--- config.mk ---
export PLATFORM = asap7
export DESIGN_NAME = stft_bin_read_arbiter
export DESIGN_NICKNAME = d
export VERILOG_FILES = /design/src/rtl/stft_bin_read_arbiter.sv
export SDC_FILE = /design/constraint.sdc
export NUM_CORES = 1
export LEC_CHECK = 0
export CORE_ASPECT_RATIO = 1.25
export CORE_MARGIN = 0.75
export CORE_UTILIZATION = 32
export CORNER = TC
export DETAILED_ROUTE_END_ITERATION = 8
export DONT_BUFFER_PORTS = 1
export PLACE_DENSITY = 0.46
export SYNTH_ARGS = -nofsm -noshare
export SYNTH_HDL_FRONTEND = slang
export SYNTH_SLANG_ARGS = --single-unit
--- constraint.sdc ---
# times in ps, capacitances in fF
create_clock -name clk -period 415 [get_ports clk]
set_clock_uncertainty 20 [all_clocks]
set_input_delay 20.75 -clock clk [delete_from_list [all_inputs] [get_ports clk]]
set_output_delay 20.75 -clock clk [all_outputs]
set_load 3 [all_outputs]
--- src/rtl/stft_bin_read_arbiter.sv ---
// Shares the spectrum RAM read port between the DFT sweep (absolute priority, zero added latency)
// and a display burst reader that streams bins in the sweep's idle gaps.
module stft_bin_read_arbiter #(
  parameter int unsigned WORD_WIDTH = 16,
  parameter int unsigned FFT_SIZE   = 256,
  localparam int unsigned AW        = $clog2(FFT_SIZE)
) (
  input  logic                    clk,
  input  logic                    reset,
  input  logic                    sweep_active,
  input  logic [AW-1:0]           sweep_rd_addr,
  input  logic                    disp_req,
  input  logic [AW-1:0]           disp_start_idx,
  input  logic [AW:0]             disp_len,
  output logic                    disp_ack,
  output logic                    disp_busy,
  output logic                    disp_rd_valid,
  output logic [AW-1:0]           disp_rd_idx,
  output logic [2*WORD_WIDTH-1:0] disp_rd_data,
  output logic                    disp_done,
  output logic [15:0]             stall_cycles,
  output logic [AW-1:0]           ram_rd_addr,
  input  logic [2*WORD_WIDTH-1:0] ram_rd_data
);

  localparam logic [AW:0] FullLen = (AW+1)'(FFT_SIZE);
  localparam logic [AW:0] OneLen  = (AW+1)'(1);

  typedef enum logic [1:0] {StIdle, StBurst, StDrain} state_e;

  state_e                  state_q, state_d;
  logic [AW-1:0]           issue_addr_q, issue_addr_d;
  logic [AW:0]             remaining_q, remaining_d;
  logic [15:0]             stall_q, stall_d;
  logic                    accept;
  logic                    issue;
  logic [AW:0]             len_clamped;

  logic                    s1_valid_q, s1_last_q;
  logic [AW-1:0]           s1_idx_q;
  logic                    valid_q, done_q;
  logic [AW-1:0]           idx_q;
  logic [2*WORD_WIDTH-1:0] data_q;

  assign len_clamped = (disp_len == '0 || disp_len > FullLen) ? FullLen : disp_len;
  assign issue       = (state_q == StBurst) && !sweep_active;

  always_comb begin
    state_d      = state_q;
    issue_addr_d = issue_addr_q;
    remaining_d  = remaining_q;
    stall_d      = stall_q;
    accept       = 1'b0;
    unique case (state_q)
      StIdle: begin
        if (disp_req) begin
          accept       = 1'b1;
          issue_addr_d = disp_start_idx;
          remaining_d  = len_clamped;
          stall_d      = '0;
          state_d      = StBurst;
        end
      end
      StBurst: begin
        if (sweep_active) begin
          if (stall_q != 16'hFFFF) stall_d = stall_q + 16'd1;
        end else begin
          issue_addr_d = issue_addr_q + 1'b1;
          remaining_d  = remaining_q - OneLen;
          if (remaining_q == OneLen) state_d = StDrain;
        end
      end
      StDrain: begin
        // done_q marks the final beat on the output this cycle
        if (done_q) state_d = StIdle;
      end
      default: state_d = StIdle;
    endcase
  end

  always_ff @(posedge clk or negedge reset) begin
    if (!reset) begin
      state_q      <= StIdle;
      issue_addr_q <= '0;
      remaining_q  <= '0;
      stall_q      <= '0;
    end else begin
      state_q      <= state_d;
      issue_addr_q <= issue_addr_d;
      remaining_q  <= remaining_d;
      stall_q      <= stall_d;
    end
  end

  // Stage 1 tags display issues while the RAM read is in flight; stage 2 registers the beat.
  always_ff @(posedge clk or negedge reset) begin
    if (!reset) begin
      s1_valid_q <= 1'b0;
      s1_last_q  <= 1'b0;
      s1_idx_q   <= '0;
      valid_q    <= 1'b0;
      done_q     <= 1'b0;
      idx_q      <= '0;
      data_q     <= '0;
    end else begin
      s1_valid_q <= issue;
      s1_last_q  <= issue && (remaining_q == OneLen);
      if (issue) s1_idx_q <= issue_addr_q;
      valid_q <= s1_valid_q;
      done_q  <= s1_valid_q && s1_last_q;
      if (s1_valid_q) begin
        idx_q  <= s1_idx_q;
        data_q <= ram_rd_data;
      end
    end
  end

  // Ack is combinational so the first read issues the cycle after acceptance.
  assign disp_ack      = accept && reset;
  assign disp_busy     = (state_q != StIdle);
  assign disp_rd_valid = valid_q;
  assign disp_rd_idx   = idx_q;
  assign disp_rd_data  = data_q;
  assign disp_done     = done_q;
  assign stall_cycles  = stall_q;
  assign ram_rd_addr   = sweep_active ? sweep_rd_addr : issue_addr_q;

endmodule

**After elaboration in Yosys (flattened, before gate mapping)**

Index checks and enable logic that the tools add are counted.

- Add/subtract/negate cells: 3
- Magnitude comparators: 1
- Equal/unequal tests: 10
- Multiplexer cells: 19
- Reductions and logical operators: 13

Operator list:

| operator | number |
|---|---|
| 16-bit 2-to-1 mux | 3 |
| 16-bit one-hot mux with 2 select lines | 1 |
| 9-bit 2-to-1 mux | 3 |
| 8-bit 2-to-1 mux | 3 |
| 9-bit one-hot mux with 2 select lines | 1 |
| 16-bit by 1-bit adder with 16-bit output, second input constant | 1 |
| 16-bit != test, second input constant | 1 |
| 8-bit one-hot mux with 2 select lines | 1 |
| 9-bit by 1-bit equality test with 1-bit output, second input constant | 1 |
| 9-bit > comparator, second input constant | 1 |
| 9-bit logical NOT | 1 |
| 9-bit by 1-bit subtractor with 9-bit output, second input constant | 1 |
| 8-bit by 1-bit adder with 8-bit output, second input constant | 1 |
| 2-bit 2-to-1 mux | 4 |
| 2-bit != test, second input constant | 4 |
| 4-bit AND reduction | 2 |
| 2-bit one-hot mux with 3 select lines | 1 |
| 1-bit logical AND | 4 |
| 2-bit by 1-bit != test with 1-bit output, second input constant | 2 |
| 2-bit nonzero test | 2 |
| 3-bit AND reduction | 1 |
| 2-bit by 1-bit equality test with 1-bit output, second input constant | 1 |
| 2-bit equality test, second input constant | 1 |
| 2-bit logical NOT | 1 |
| 3 further kinds | 4 |

- Bits in registers: 87
- Output and inout port bits: 68
- Logic and storage cells: 57

**Longest topological paths before layout**

Gate-level depths: netlist of run 1.

- Depth after elaboration: 5
- Mapped depth: 7

**Least setup slack after synthesis of run 1**

No wires, ideal clock.

- Path type: register to register
- Start: register stall_q[7], in the netlist stall_cycles[7]
- End: register stall_q[1], in the netlist stall_cycles[1]
- Arrival: 283.5 ps
- Setup slack: 82.9 ps
- Cell stages (with the launch flop): 6
- Buffers on the path: 0
- Clock period less this slack: 332.1 ps
- Cell sequence: DFFASRHQNx1 -> OR4x2 -> OR4x1 -> OR3x2 -> OA211x2 -> OAI21x1

- Longest elaborated chain between the ends: 3

RTL lines:

| item | RTL line | RTL |
|---|---|---|
| from (decl) | 34 | `logic [15:0] stall_q, stall_d;` |
| from (signal assigned) | 91 | `stall_q <= stall_d;` |
| 16-bit != test | 66 | `if (stall_q != 16'hFFFF) stall_d = stall_q + 16'd1;` |
| 2-bit by 1-bit != test with 1-bit output (no source line) | - |  |
| 4-bit AND reduction (no source line) | - |  |

No other way between the ends.
A chain may end at the register's enable or synchronous reset.

**Final worst setup path of run 1**

- Start: register stall_q[7], in the netlist stall_cycles[7]
- End: register stall_q[14], in the netlist stall_cycles[14]

- Longest elaborated chain between the ends: 4
- Elaborated cells between the ends (all ways): 7
- Classes of those cells: add/sub (1); eq/ne (2); mux (3); reduce/logical (1)

RTL lines:

| item | RTL line | RTL |
|---|---|---|
| 16-bit by 1-bit adder with 16-bit output | 66 |  |
| 16-bit 2-to-1 mux | 66 |  |
| 16-bit 2-to-1 mux | 65 | `if (sweep_active) begin` |
| 16-bit one-hot mux with 2 select lines | 54 | `unique case (state_q)` |

Several ways; a longest one is shown, not always the timed one. The select of a mux whose other input is x is not followed.

==> impl_results.md, run 1 <==
- Die Height: between 15 and 20 um
- Area share of the largest cell type after synthesis: 0.500
- Maximum clock frequency: roughly 2700 MHz
- Class of the worst hold path: primary input to async pin
- Worst VDD drop: 2.03 mV
- Count of input and output buffers: 0
- Period Utilization, post-route: 0.897
- Status: finished with violations
- Share of layout cells above drive strength 1: 0.448
- Time the final worst path needs with I/O delays and setup: 372 ps
- Pwr dens: 8340 nW/um2
- Area used by multi-input combinational logic: roughly 28 um2
- Global-route wire length before repair: ~2400 um
- Transition time at the pin with the least slew margin: ~200 ps
- Routed vias: 5,489
- Detailed placer's ending HPWL: 1020 um
- Post-CTS repair timing setup buffer count: 0
- Post-route antenna net violation count: 0
- Total standard cell area after synthesis: 65.9 um2
- GR Util All Layers: 0.0748
- Share of power burned in registers: 0.448
- Top cell type by total area after synthesis: DFFASRHQNx1
- Ys async rst share: 1.00
- Avg Inst Size Synth: around 0.14 um2
- Clock latency of the later-clocked register in the worst-skew pair: approximately 66 ps
- TritonCTS clock tree: done
- Dominant synthesized flop cell: DFFASRHQNx1
- H-tree levels: 3
- Post-Syn Instances: roughly 470
- Switch Pwr: about 0.28 mW
- Final hold violation count: 2
- Number of global-route vias before repair: between 4,000 and 5,000
- First drt pass iteration count: 4
- Critical path data arrival time: approximately 400 ps
- Data required time at the worst endpoint: roughly 440 ps
- Weighted congestion reported at the end of routability-driven placement: 0.524
- Final Cell Area: about 91 um2
- Pin count of the biggest net entering global routing: 88
- Violations in the final reports: hold timing
- Area overhead of the layout relative to synthesis: 37.7%
- Starting DRC count in detailed routing: between 80 and 90
- Syn. warnings: 1
- Avg WL per Cell: around 1.8 um
- Total placed instance area: approximately 70 um2
- Setup CP Type: flop to flop
- Fillers: approximately 1,100
- Clock input transition at the sequential cells of the worst setup and hold paths: 27 ps
- Internal portion of total power: between 0.4 and 0.5 mW
- Horizontal die dimension: 14.3 um
- Share of power burned in combinational logic: 0.349
- Worst-case headroom to the max-slew limit: 0.381
- Final TNS setup: 0 ps
- Kind of capture point of the worst setup path: flop
- Top area cells in the synthesized netlist: DFFASRHQNx1 (50%), AO21x1 (8.9%), AND2x2 (6.6%)
- Remaining DRCs: 0
- Buffer cell driving the clock tree root: BUFx4
- Commonest cells after routing, fill and taps aside: BUFx2 (229), DFFASRHQNx1 (87), TIEHIx1 (87)
- Critical path fanouts, max: 8
- Overall die area: about 250 um2
- Final setup violation count: 0
- Number of pins exceeding their max-slew limit in the final report: 0
- Number of flip-flops and latches in the synthesized netlist: 87
- Sequential element share of the synthesized area: 0.500
- Number of distinct library cell variants in the gate-level netlist after synthesis: 37
- LEAKAGE: 65.9 nW
- Maximum capacitance violations: 0
- Storage cell area: roughly 33 um2
- Global route overflow: 0
- Post-detailed-route via-to-cell ratio: 6.10
- Clock network fraction of design power: 0.204
- Clock sink total: 87
- Number of nets in the layout: about 840
- Starting utilization of the core area: 0.323
- # IOs: 129
- Number of buffers created by CTS: 9
- Leading cell type in the layout, fill and taps excluded: BUFx2
- Buffer levels on the longest clock path: 2
- Core area: 204 um2
- Kind of start point of the critical path: flop
- Post-Route Hold Slack: -1.40 ps
- Inserted Diodes: 0
- Final design utilization: 0.445
- Rows: 59
- Setup repair after global routing missed its margin: false
- Switching Share: 0.365
- Final Routed Wirelength: ~1600 um
[synth_stat cells, types with 7 or more instances]
cell type / count
OR4x1: 7
AND4x1: 10
DFFASRHQNx1: 87
OR3x1: 14
NAND2x1: 19
AO21x1: 67
OA211x2: 8
OA21x2: 21
NOR2x1: 12
INVx1: 73
AND3x1: 12
AOI21x1: 10
BUFx2: 20
OAI21x1: 11
AND2x2: 50
[power by group through the flow]
stage          Sequential, mW  Clock, mW  Combinational [mW]
2_1_floorplan           0.339          0               0.179
3_3_place_gp            0.345          0               0.192
3_5_place_dp            0.346          0               0.194
4_1_cts                 0.339      0.159               0.246
5_1_grt                 0.344      0.167               0.278
6_report                0.339      0.154               0.264
[stage by stage]
stage	cells	worst slack [ps]	hold WS, ps	power (mW)
after floorplan	553	82.9	-20.4	0.518
after global placement	653	68.4	-18.1	0.538
after detailed placement	653	64.6	-18.2	0.540
after CTS	806	45.5	-36.8	0.744
after global routing	900	34.4	-5.32	0.789
final	900	42.7	-1.40	0.758
[worst max-delay path, stage by stage, from the launching register on]
cell and delay (ps):
DFFASRHQNx1 82, OR4x2 59, OR4x1 51, OR3x2 54, NAND2x2 31, AO32x2 39
BUFx2 18
[final timing paths]
path / start / end / slack, ps / cells past startpoint
worst max-delay path: stall_cycles[7]$_DFFE_PN0P_ / stall_cycles[14]$_DFFE_PN0P_ / 43 / 6
worst min-delay path: reset / disp_rd_data[6]$_DFFE_PN0P_ / -1 / 5
worst max register to register: stall_cycles[7]$_DFFE_PN0P_ / stall_cycles[14]$_DFFE_PN0P_ / 43 / 6
worst min register to register: s1_last_q$_DFF_PN0_ / disp_done$_DFF_PN0_ / 27 / 1
max in group asynchronous: reset / disp_rd_idx[5]$_DFFE_PN0P_ / 304 / 5
min in group clk: sweep_active / state_q[1]$_DFFE_PN0P_ / 3 / 4
[per-layer routing]
metal  vias to the layer above  global-route usage  wire length, um
M7                           -                   0                0
M6                           0                   0                0
M5                           0              0.0263               61
M4                          69              0.0256              147
M3                         329               0.153              829
M2                        2986               0.161              597
M1                        2105                   -                -
[kinds of logic after synthesis]
kind of cell / after synthesis / share of synthesized area
buffers and inverters: 96 / 0.0754
other: 1 / 0.000663
AOI/OAI and AO/OA: 138 / 0.219
xor gates and xnor gates: 1 / 0.00265
DFF: 87 / 0.500
and+or+nand+nor: 144 / 0.202
[flip-flops by register name, summed over array words and instances, names as in the netlist]
name / flops
state_q: 2
disp_rd_valid: 1
disp_done: 1
remaining_q: 9
disp_rd_data: 32
s1_idx_q: 8
stall_cycles: 16
s1_valid_q: 1
s1_last_q: 1
disp_rd_idx: 8
issue_addr_q: 8
[timing repair]
item / 4_1_cts / 5_1_grt
hold buffers: 137 / 94
endpoints found under the hold margin: 150 / 35
setup endpoints to repair: 0 / 0
[cell type report]
class | instances | area share
inverter | 74 | 0.0363
multi-input combinational | 283 | 0.308
clock inverter | 5 | 0.00755
sequential | 87 | 0.363
clock buffer | 11 | 0.0140
tap | 118 | 0.0379
timing repair buffer | 235 | 0.192
tie | 87 | 0.0419
Note: power is estimated with default switching activity, not from simulation.
==> inputs of run 2 (changes only) <==
Settings changed: CORE_UTILIZATION 32 to 45, PLACE_DENSITY 0.46 to 0.6.
==> run 2 against run 1 <==
Against the previous run:
- the run now ends clean
- register-to-register slack hardly changed
- global-route usage grew 1.9 points
- sequential share of layout area rose by 0.90 points
- non-clock buffer count is 22 lower
- final cell count is 4.7% lower
- largest power group unchanged
==> impl_results.md, run 2 (synthesis results as in run 1) <==
- # IOs: 129 (unchanged)
- Share of power burned in combinational logic: 0.344 (-0.005)
- Critical path data arrival time: 402 ps (about the same)
- Post-CTS repair timing setup buffer count: 0 (unchanged)
- Starting utilization of the core area: 0.461 (+0.138)
- Worst VDD drop: 3.32 mV (+64%)
- Critical path fanouts, max: 8 (unchanged)
- Transition time at the pin with the least slew margin: 203 ps (+4.71 ps)
- Count of input and output buffers: 0 (unchanged)
- H-tree levels: 3 (unchanged)
- Die Height: 15.0 um (-14%)
- Maximum clock frequency: 2680 MHz (-0.29%)
- Peak per-stage delay on the critical path: 82 ps (about the same)
- Setup repair after global routing missed its margin: false
- Commonest cells after routing, fill and taps aside: BUFx2 (207), DFFASRHQNx1 (87), TIEHIx1 (87)
- Detailed placer's ending HPWL: 937 um (-8.0%)
- Clock latency of the later-clocked register in the worst-skew pair: 65 ps (about the same)
- Clock sink total: 87 (unchanged)
- Final setup violation count: 0 (unchanged)
- Starting DRC count in detailed routing: 118 (+39%)
- Data required time at the worst endpoint: 443 ps (about the same)
- Leading cell type in the layout, fill and taps excluded: BUFx2
- TritonCTS clock tree: done
- Number of pins exceeding their max-slew limit in the final report: 0 (unchanged)
- LEAKAGE: 64.3 nW (-2.4%)
- Final Routed Wirelength: 1530 um (-6.4%)
- Share of power burned in registers: 0.453 (+0.005)
- Number of global-route vias before repair: 4,767 (+0.13%)
- Share of layout cells above drive strength 1: 0.432 (-0.0160)
- Post-route antenna net violation count: 0 (unchanged)
- Slowest CP cell: DFFASRHQNx1
- Global-route wire length before repair: 2270 um (-5.6%)
- Class of the worst hold path: primary input to flop
- GR Util All Layers: 0.0933 (+0.0186)
- Overall die area: 185 um2 (-26%)
- Inserted Diodes: 0 (unchanged)
- Status: completed
- Switching Share: 0.364 (-0.000876)
- Buffer levels on the longest clock path: 2 (unchanged)
- Weighted congestion reported at the end of routability-driven placement: 0.548 (+4.6%)
- Remaining DRCs: 0 (unchanged)
- Buffer cell driving the clock tree root: BUFx4
- Cell count after placement: 633 (-3.1%)
- Max FFs per register: 32 (unchanged)
- Time the final worst path needs with I/O delays and setup: 373 ps (+1.09 ps)
- First drt pass iteration count: 2 (-2)
- Number of buffers created by CTS: 9 (unchanged)
- Core area: 143 um2 (-30%)
- Switch Pwr: 0.273 mW (-1.3%)
- Cell Count, Final, Fillers Out: 858 (-4.7%)
- Horizontal die dimension: 12.3 um (-14%)
- Series of cell instances along the critical path: OR4x2 > OR4x1 > OR3x2 > NAND2x2 > AO32x2 > BUFx2
- Post-detailed-route via-to-cell ratio: 6.37 (+4.4%)
- Final TNS setup: 0 ps (unchanged)
- Kind of capture point of the worst setup path: flop
- Maximum capacitance violations: 0 (unchanged)
- Area overhead of the layout relative to synthesis: 34.4%
- Period Utilization, post-route: 0.900 (+0.00262)
- Routed vias: 5,462 (-0.49%)
- Pin count of the biggest net entering global routing: 88 (unchanged)
- Avg WL per Cell: 1.78 um (-1.8%)
- Power, Total: 0.750 mW (-1.1%)
- Setup CP Type: flop to flop
- Clock input transition at the sequential cells of the worst setup and hold paths: 28 ps (about the same)
- Internal portion of total power: 0.477 mW (-0.92%)
- Clock network fraction of design power: 0.203 (about the same)
- Flop2flop setup slack: 42 ps (about the same)
- Global route overflow: 0 (unchanged)
- Number of nets in the layout: 816 (-2.6%)
- Rows: 49 (-17%)
- Worst-case headroom to the max-slew limit: 0.366 (-0.0147)
- Final hold violation count: 0 (-2)
- Pwr dens: 8460 nW/um2 (+1.4%)
- Kind of start point of the critical path: flop
==> run 2: per-stage QoR <==
| stage | setup slack, ps | area (um2) | utilization | hold slack, ps |
|---|---|---|---|---|
| finish | 41.6 | 88.6 | 0.620 | 2.51 |
| global route | 34.3 | 88.6 | 0.620 | 0.123 |
| CTS | 44.8 | 83.0 | 0.581 | -34.3 |
| detailed placement | 64.6 | 71.2 | 0.498 | -18.9 |
| global placement | 70.4 | 71.2 | 0.498 | -19.1 |
| floorplan | 82.9 | 69.7 | - | -20.4 |
==> run 2: final timing paths <==
| kind | start | endpoint | cells past startpoint |
|---|---|---|---|
| max | stall_cycles[7]$_DFFE_PN0P_ | stall_cycles[14]$_DFFE_PN0P_ | 6 |
| min in group asynchronous | reset | disp_rd_data[10]$_DFFE_PN0P_ | 5 |
| min reg2reg | s1_last_q$_DFF_PN0_ | disp_done$_DFF_PN0_ | 1 |
| max in group asynchronous | reset | disp_rd_idx[0]$_DFFE_PN0P_ | 5 |
| min | ram_rd_data[31] | disp_rd_data[31]$_DFFE_PN0P_ | 5 |
| max reg2reg | stall_cycles[7]$_DFFE_PN0P_ | stall_cycles[14]$_DFFE_PN0P_ | 6 |
==> run 2: metal layers <==
metal,routed length (um),GRT usage,up-vias
M7,0,0,-
M5,56,0.0279,0
M1,-,-,2061
M2,529,0.202,2966
M4,161,0.0315,71
M6,0,0,0
M3,783,0.196,364
==> run 2: area by class of cell <==
class                   instances  area (um2)
clock buffers                  11        1.27
repair buffers                213        15.8
clock inverters                 5       0.685
flip-flops and latches         87        33.0
multi-input cells             283        27.9
fillers                       748        54.3
inverters                      74        3.30
tie cells                      87        3.81
well taps                      98        2.86
==> run 2: power groups by stage <==
stage	logic, mW	registers, mW	clock network, mW
finish	0.258	0.339	0.152
global route	0.271	0.343	0.162
CTS	0.243	0.339	0.156
detailed placement	0.192	0.346	0
global placement	0.190	0.345	0
floorplan	0.179	0.339	0
==> run 2: worst max-delay path: cells and delay by family (launching register included) <==
family	cells	cell delay [ps]
simple gates	4	195
buf+inv	1	18
flops	1	82
compound gates	1	38
==> run 2: repair_timing <==
item | CTS | global route
hold buffers | 132 | 77
hold endpoints to repair | 151 | 34
endpoints found under the setup margin | 0 | 0
==> inputs of run 3 (changes only) <==
Settings changed: ABC_AREA set to 1.
==> run 3 against run 2 <==
Against the previous run:
- non-clock buffer count rose by 13
- core utilization fell by 0.56 points
- setup slack got worse by 15 ps
- largest power group unchanged
- highest routed layer unchanged
==> impl_results.md, run 3 <==
- Commonest cells after routing, fill and taps aside: BUFx2 (220), NOR2x1 (95), INVx1 (87), DFFASRHQNx1 (87), TIEHIx1 (87)
- Storage cell area: 33.0 um2 (unchanged)
- Remaining DRCs: 0 (unchanged)
- Setup repair after global routing missed its margin: false
- Horizontal die dimension: 12.7 um (+3.2%)
- Setup CP Type: flop to flop
- Fraction of the mapped netlist area in compound gates: 0.195 (-0.0247)
- Global route overflow: 0 (unchanged)
- Number of distinct library cell variants in the gate-level netlist after synthesis: 26 (-30%)
- Total standard cell area after synthesis: 70.8 um2 (+7.4%)
- Dominant cell by count in the synthesized netlist: NOR2x1
- Power, Total: 0.403 mW (-46%)
- Area share of the largest cell type after synthesis: 0.466 (-0.0343)
- Final TNS setup: 0 ps (unchanged)
- Post-detailed-route via-to-cell ratio: 5.99 (-5.9%)
- Kind of cell adding the most delay to the critical path: simple AND/OR/NAND/NOR gates
- Number of global-route vias before repair: 5,120 (+7.4%)
- Adder-Cell Fraction of Synth Area: 0 (unchanged)
- # IOs: 129 (unchanged)
- Status: completed
- Sequential element share of the synthesized area: 0.466 (-0.0343)
- First drt pass iteration count: 3 (+1)
- GR Util All Layers: 0.0897 (-0.00369)
- Stages on worst setup path: 10 (+4)
- Top area cells in the synthesized netlist: DFFASRHQNx1 (47%), NOR2x1 (12%), AO21x1 (9.8%)
- Overall die area: 197 um2 (+6.5%)
- Kind of capture point of the worst setup path: flop
- Syn. warnings: 1 (unchanged)
- Pin count of the biggest net entering global routing: 88 (unchanged)
- Avg Inst Size Synth: 0.133 um2 (-5.8%)
- Clock input transition at the sequential cells of the worst setup and hold paths: 31 ps (+3 ps)
- TritonCTS clock tree: done
- Max FFs per register: 32 (unchanged)
- Transition time at the pin with the least slew margin: 155 ps (-47.5 ps)
- Post-route antenna net violation count: 0 (unchanged)
- Pwr dens: 4260 nW/um2 (-50%)
- Fillers: 796 (+6.4%)
- Period Utilization, post-route: 0.935 (+0.0356)
- Kind of start point of the critical path: flop
- Dominant synthesized flop cell: DFFASRHQNx1
- Series of cell instances along the critical path: INVx1 > NAND2x1 > NOR2x2 > NOR2x2 > INVx3 > NAND2x1 > AOI21x1 > BUFx2 > AOI21x1 > BUFx2
- Post-synthesis share of cell area spent on xor and xnor gates: 0.0136 (+0.0109)
- Post-Route Hold Slack: 2.62 ps (+0.106 ps)
- Simple-gate portion of the synthesized area: 0.243 (+0.0410)
- Final setup violation count: 0 (unchanged)
- Worst VDD drop: 2.69 mV (-19%)
- Detailed placer's ending HPWL: 982 um (+4.7%)
- Number of pins exceeding their max-slew limit in the final report: 0 (unchanged)
- Worst-case headroom to the max-slew limit: 0.515 (+0.148)
- Rows: 51 (+4.1%)
- Number of nets in the layout: 894 (+9.6%)
- Buffer cell driving the clock tree root: BUFx4
- Flop2flop setup slack: 27 ps (-15 ps)
- Share of layout cells above drive strength 1: 0.322 (-0.109)
- Inserted Diodes: 0 (unchanged)
- Cell depth of the worst hold path: 5 (unchanged)
- Largest family of logic cells by synthesized area: simple AND/OR/NAND/NOR gates
- Starting DRC count in detailed routing: 83 (-30%)
- Post-Syn Instances: 532 (+14%)
- Reg2reg path depth: 10 (+4)
- Area used by multi-input combinational logic: 31.9 um2 (+14%)
- Global-route wire length before repair: 2360 um (+3.6%)
- Data required time at the worst endpoint: 443 ps (about the same)
- Core area: 154 um2 (+7.7%)
- Area overhead of the layout relative to synthesis: 33.6%
- Avg WL per Cell: 1.65 um (-7.4%)
- Peak per-stage delay on the critical path: 72 ps (-10 ps)
- Number of flip-flops and latches in the synthesized netlist: 87 (unchanged)
- Final hold violation count: 0 (unchanged)
- Routed vias: 5,629 (+3.1%)
- Top cell type by total area after synthesis: DFFASRHQNx1
- Most frequent cells after synthesis: NOR2x1 (95), INVx1 (88), DFFASRHQNx1 (87), AO21x1 (79), NAND2x1 (61)
- Weighted congestion reported at the end of routability-driven placement: 0.545 (-0.62%)
- Time the final worst path needs with I/O delays and setup: 388 ps (+14.8 ps)
- Maximum capacitance violations: 0 (unchanged)
- Ys async rst share: 1.00 (unchanged)
- LEAKAGE: 68.3 nW (+6.1%)
- Die Height: 15.5 um (+3.2%)
- Clock sink total: 87 (unchanged)
- Maximum clock frequency: 2580 MHz (-3.8%)
- Count of input and output buffers: 0 (unchanged)
- WP buf/inv: 4 (+3)
- Buffer levels on the longest clock path: 2 (unchanged)
- H-tree levels: 3 (unchanged)
- Final Cell Area: 94.6 um2 (+6.7%)
- Final Routed Wirelength: 1550 um (+1.4%)
- Starting utilization of the core area: 0.460 (-0.00154)
- Critical path fanouts, max: 16 (+8)
- Total placed instance area: 76.2 um2 (+7.0%)
- Number of buffers created by CTS: 9 (unchanged)
- Critical path data arrival time: 416 ps (+14 ps)
- Leading cell type in the layout, fill and taps excluded: BUFx2
- Clock latency of the later-clocked register in the worst-skew pair: 67 ps (+2 ps)
- Slowest CP cell: DFFASRHQNx1
- Class of the worst hold path: primary input to flop
## run 3: final timing paths
check	start	end
max	state_q[0]$_DFFE_PN0P_	issue_addr_q[0]$_DFFE_PN0P_
min reg2reg	s1_last_q$_DFF_PN0_	disp_done$_DFF_PN0_
min in group asynchronous	reset	disp_rd_data[15]$_DFFE_PN0P_
max reg2reg	state_q[0]$_DFFE_PN0P_	issue_addr_q[0]$_DFFE_PN0P_
min	ram_rd_data[28]	disp_rd_data[28]$_DFFE_PN0P_
max in group asynchronous	reset	s1_idx_q[2]$_DFFE_PN0P_
## run 3: cell type report
| type | instances | share of cell area |
|---|---|---|
| Multi-Input combinational cell | 332 | 0.337 |
| Clock inverter | 6 | 0.0111 |
| Clock buffer | 10 | 0.0105 |
| Tap cell | 102 | 0.0314 |
| Sequential cell | 87 | 0.349 |
| Tie cell | 87 | 0.0402 |
| Inverter | 90 | 0.0424 |
| Timing Repair Buffer | 226 | 0.178 |
## run 3: metal layers
layer | share of wire | global-route usage | vias to the layer above | wire [um]
M2 | 0.36 | 0.191 | 3045 | 558
M1 | - | - | 2166 | -
M6 | 0 | 0 | 0 | 0
M7 | 0 | 0 | - | 0
M3 | 0.52 | 0.194 | 348 | 802
M5 | 0.032 | 0.0253 | 0 | 50
M4 | 0.091 | 0.0260 | 70 | 142
## run 3: power by group
group / switching [mW] / total (mW) / internal [mW]
sequential: 0.00613 / 0.182 / 0.175
clock: 0.0959 / 0.147 / 0.0512
combinational: 0.0374 / 0.0742 / 0.0368
## run 3: cell families after synthesis
| logic type | count (synthesis) |
|---|---|
| simple gates | 190 |
| compound gates | 136 |
| buf+inv | 112 |
| flops | 87 |
| xor+xnor | 6 |
| other cells | 1 |
## run 3: worst reg2reg max path, stage delays in order, from the launching register on
cell and delay [ps]:
DFFASRHQNx1 72, INVx1 22, NAND2x1 25, NOR2x2 32, NOR2x2 47, INVx3 48
NAND2x1 35, AOI21x1 14, BUFx2 24, AOI21x1 11, BUFx2 21
## run 3: metrics by stage
step,util,setup WS [ps],cells
after detailed placement,0.495,53.9,703
after global placement,0.495,60.7,703
after floorplan,-,128,618
after CTS,0.580,33.6,866
final,0.615,26.9,940
after global routing,0.615,14.4,940
## run 3: what timing repair did
action / CTS / global route
hold endpoints to repair: 164 / 32
setup buffers: 0 / 0
hold buffers: 147 / 74
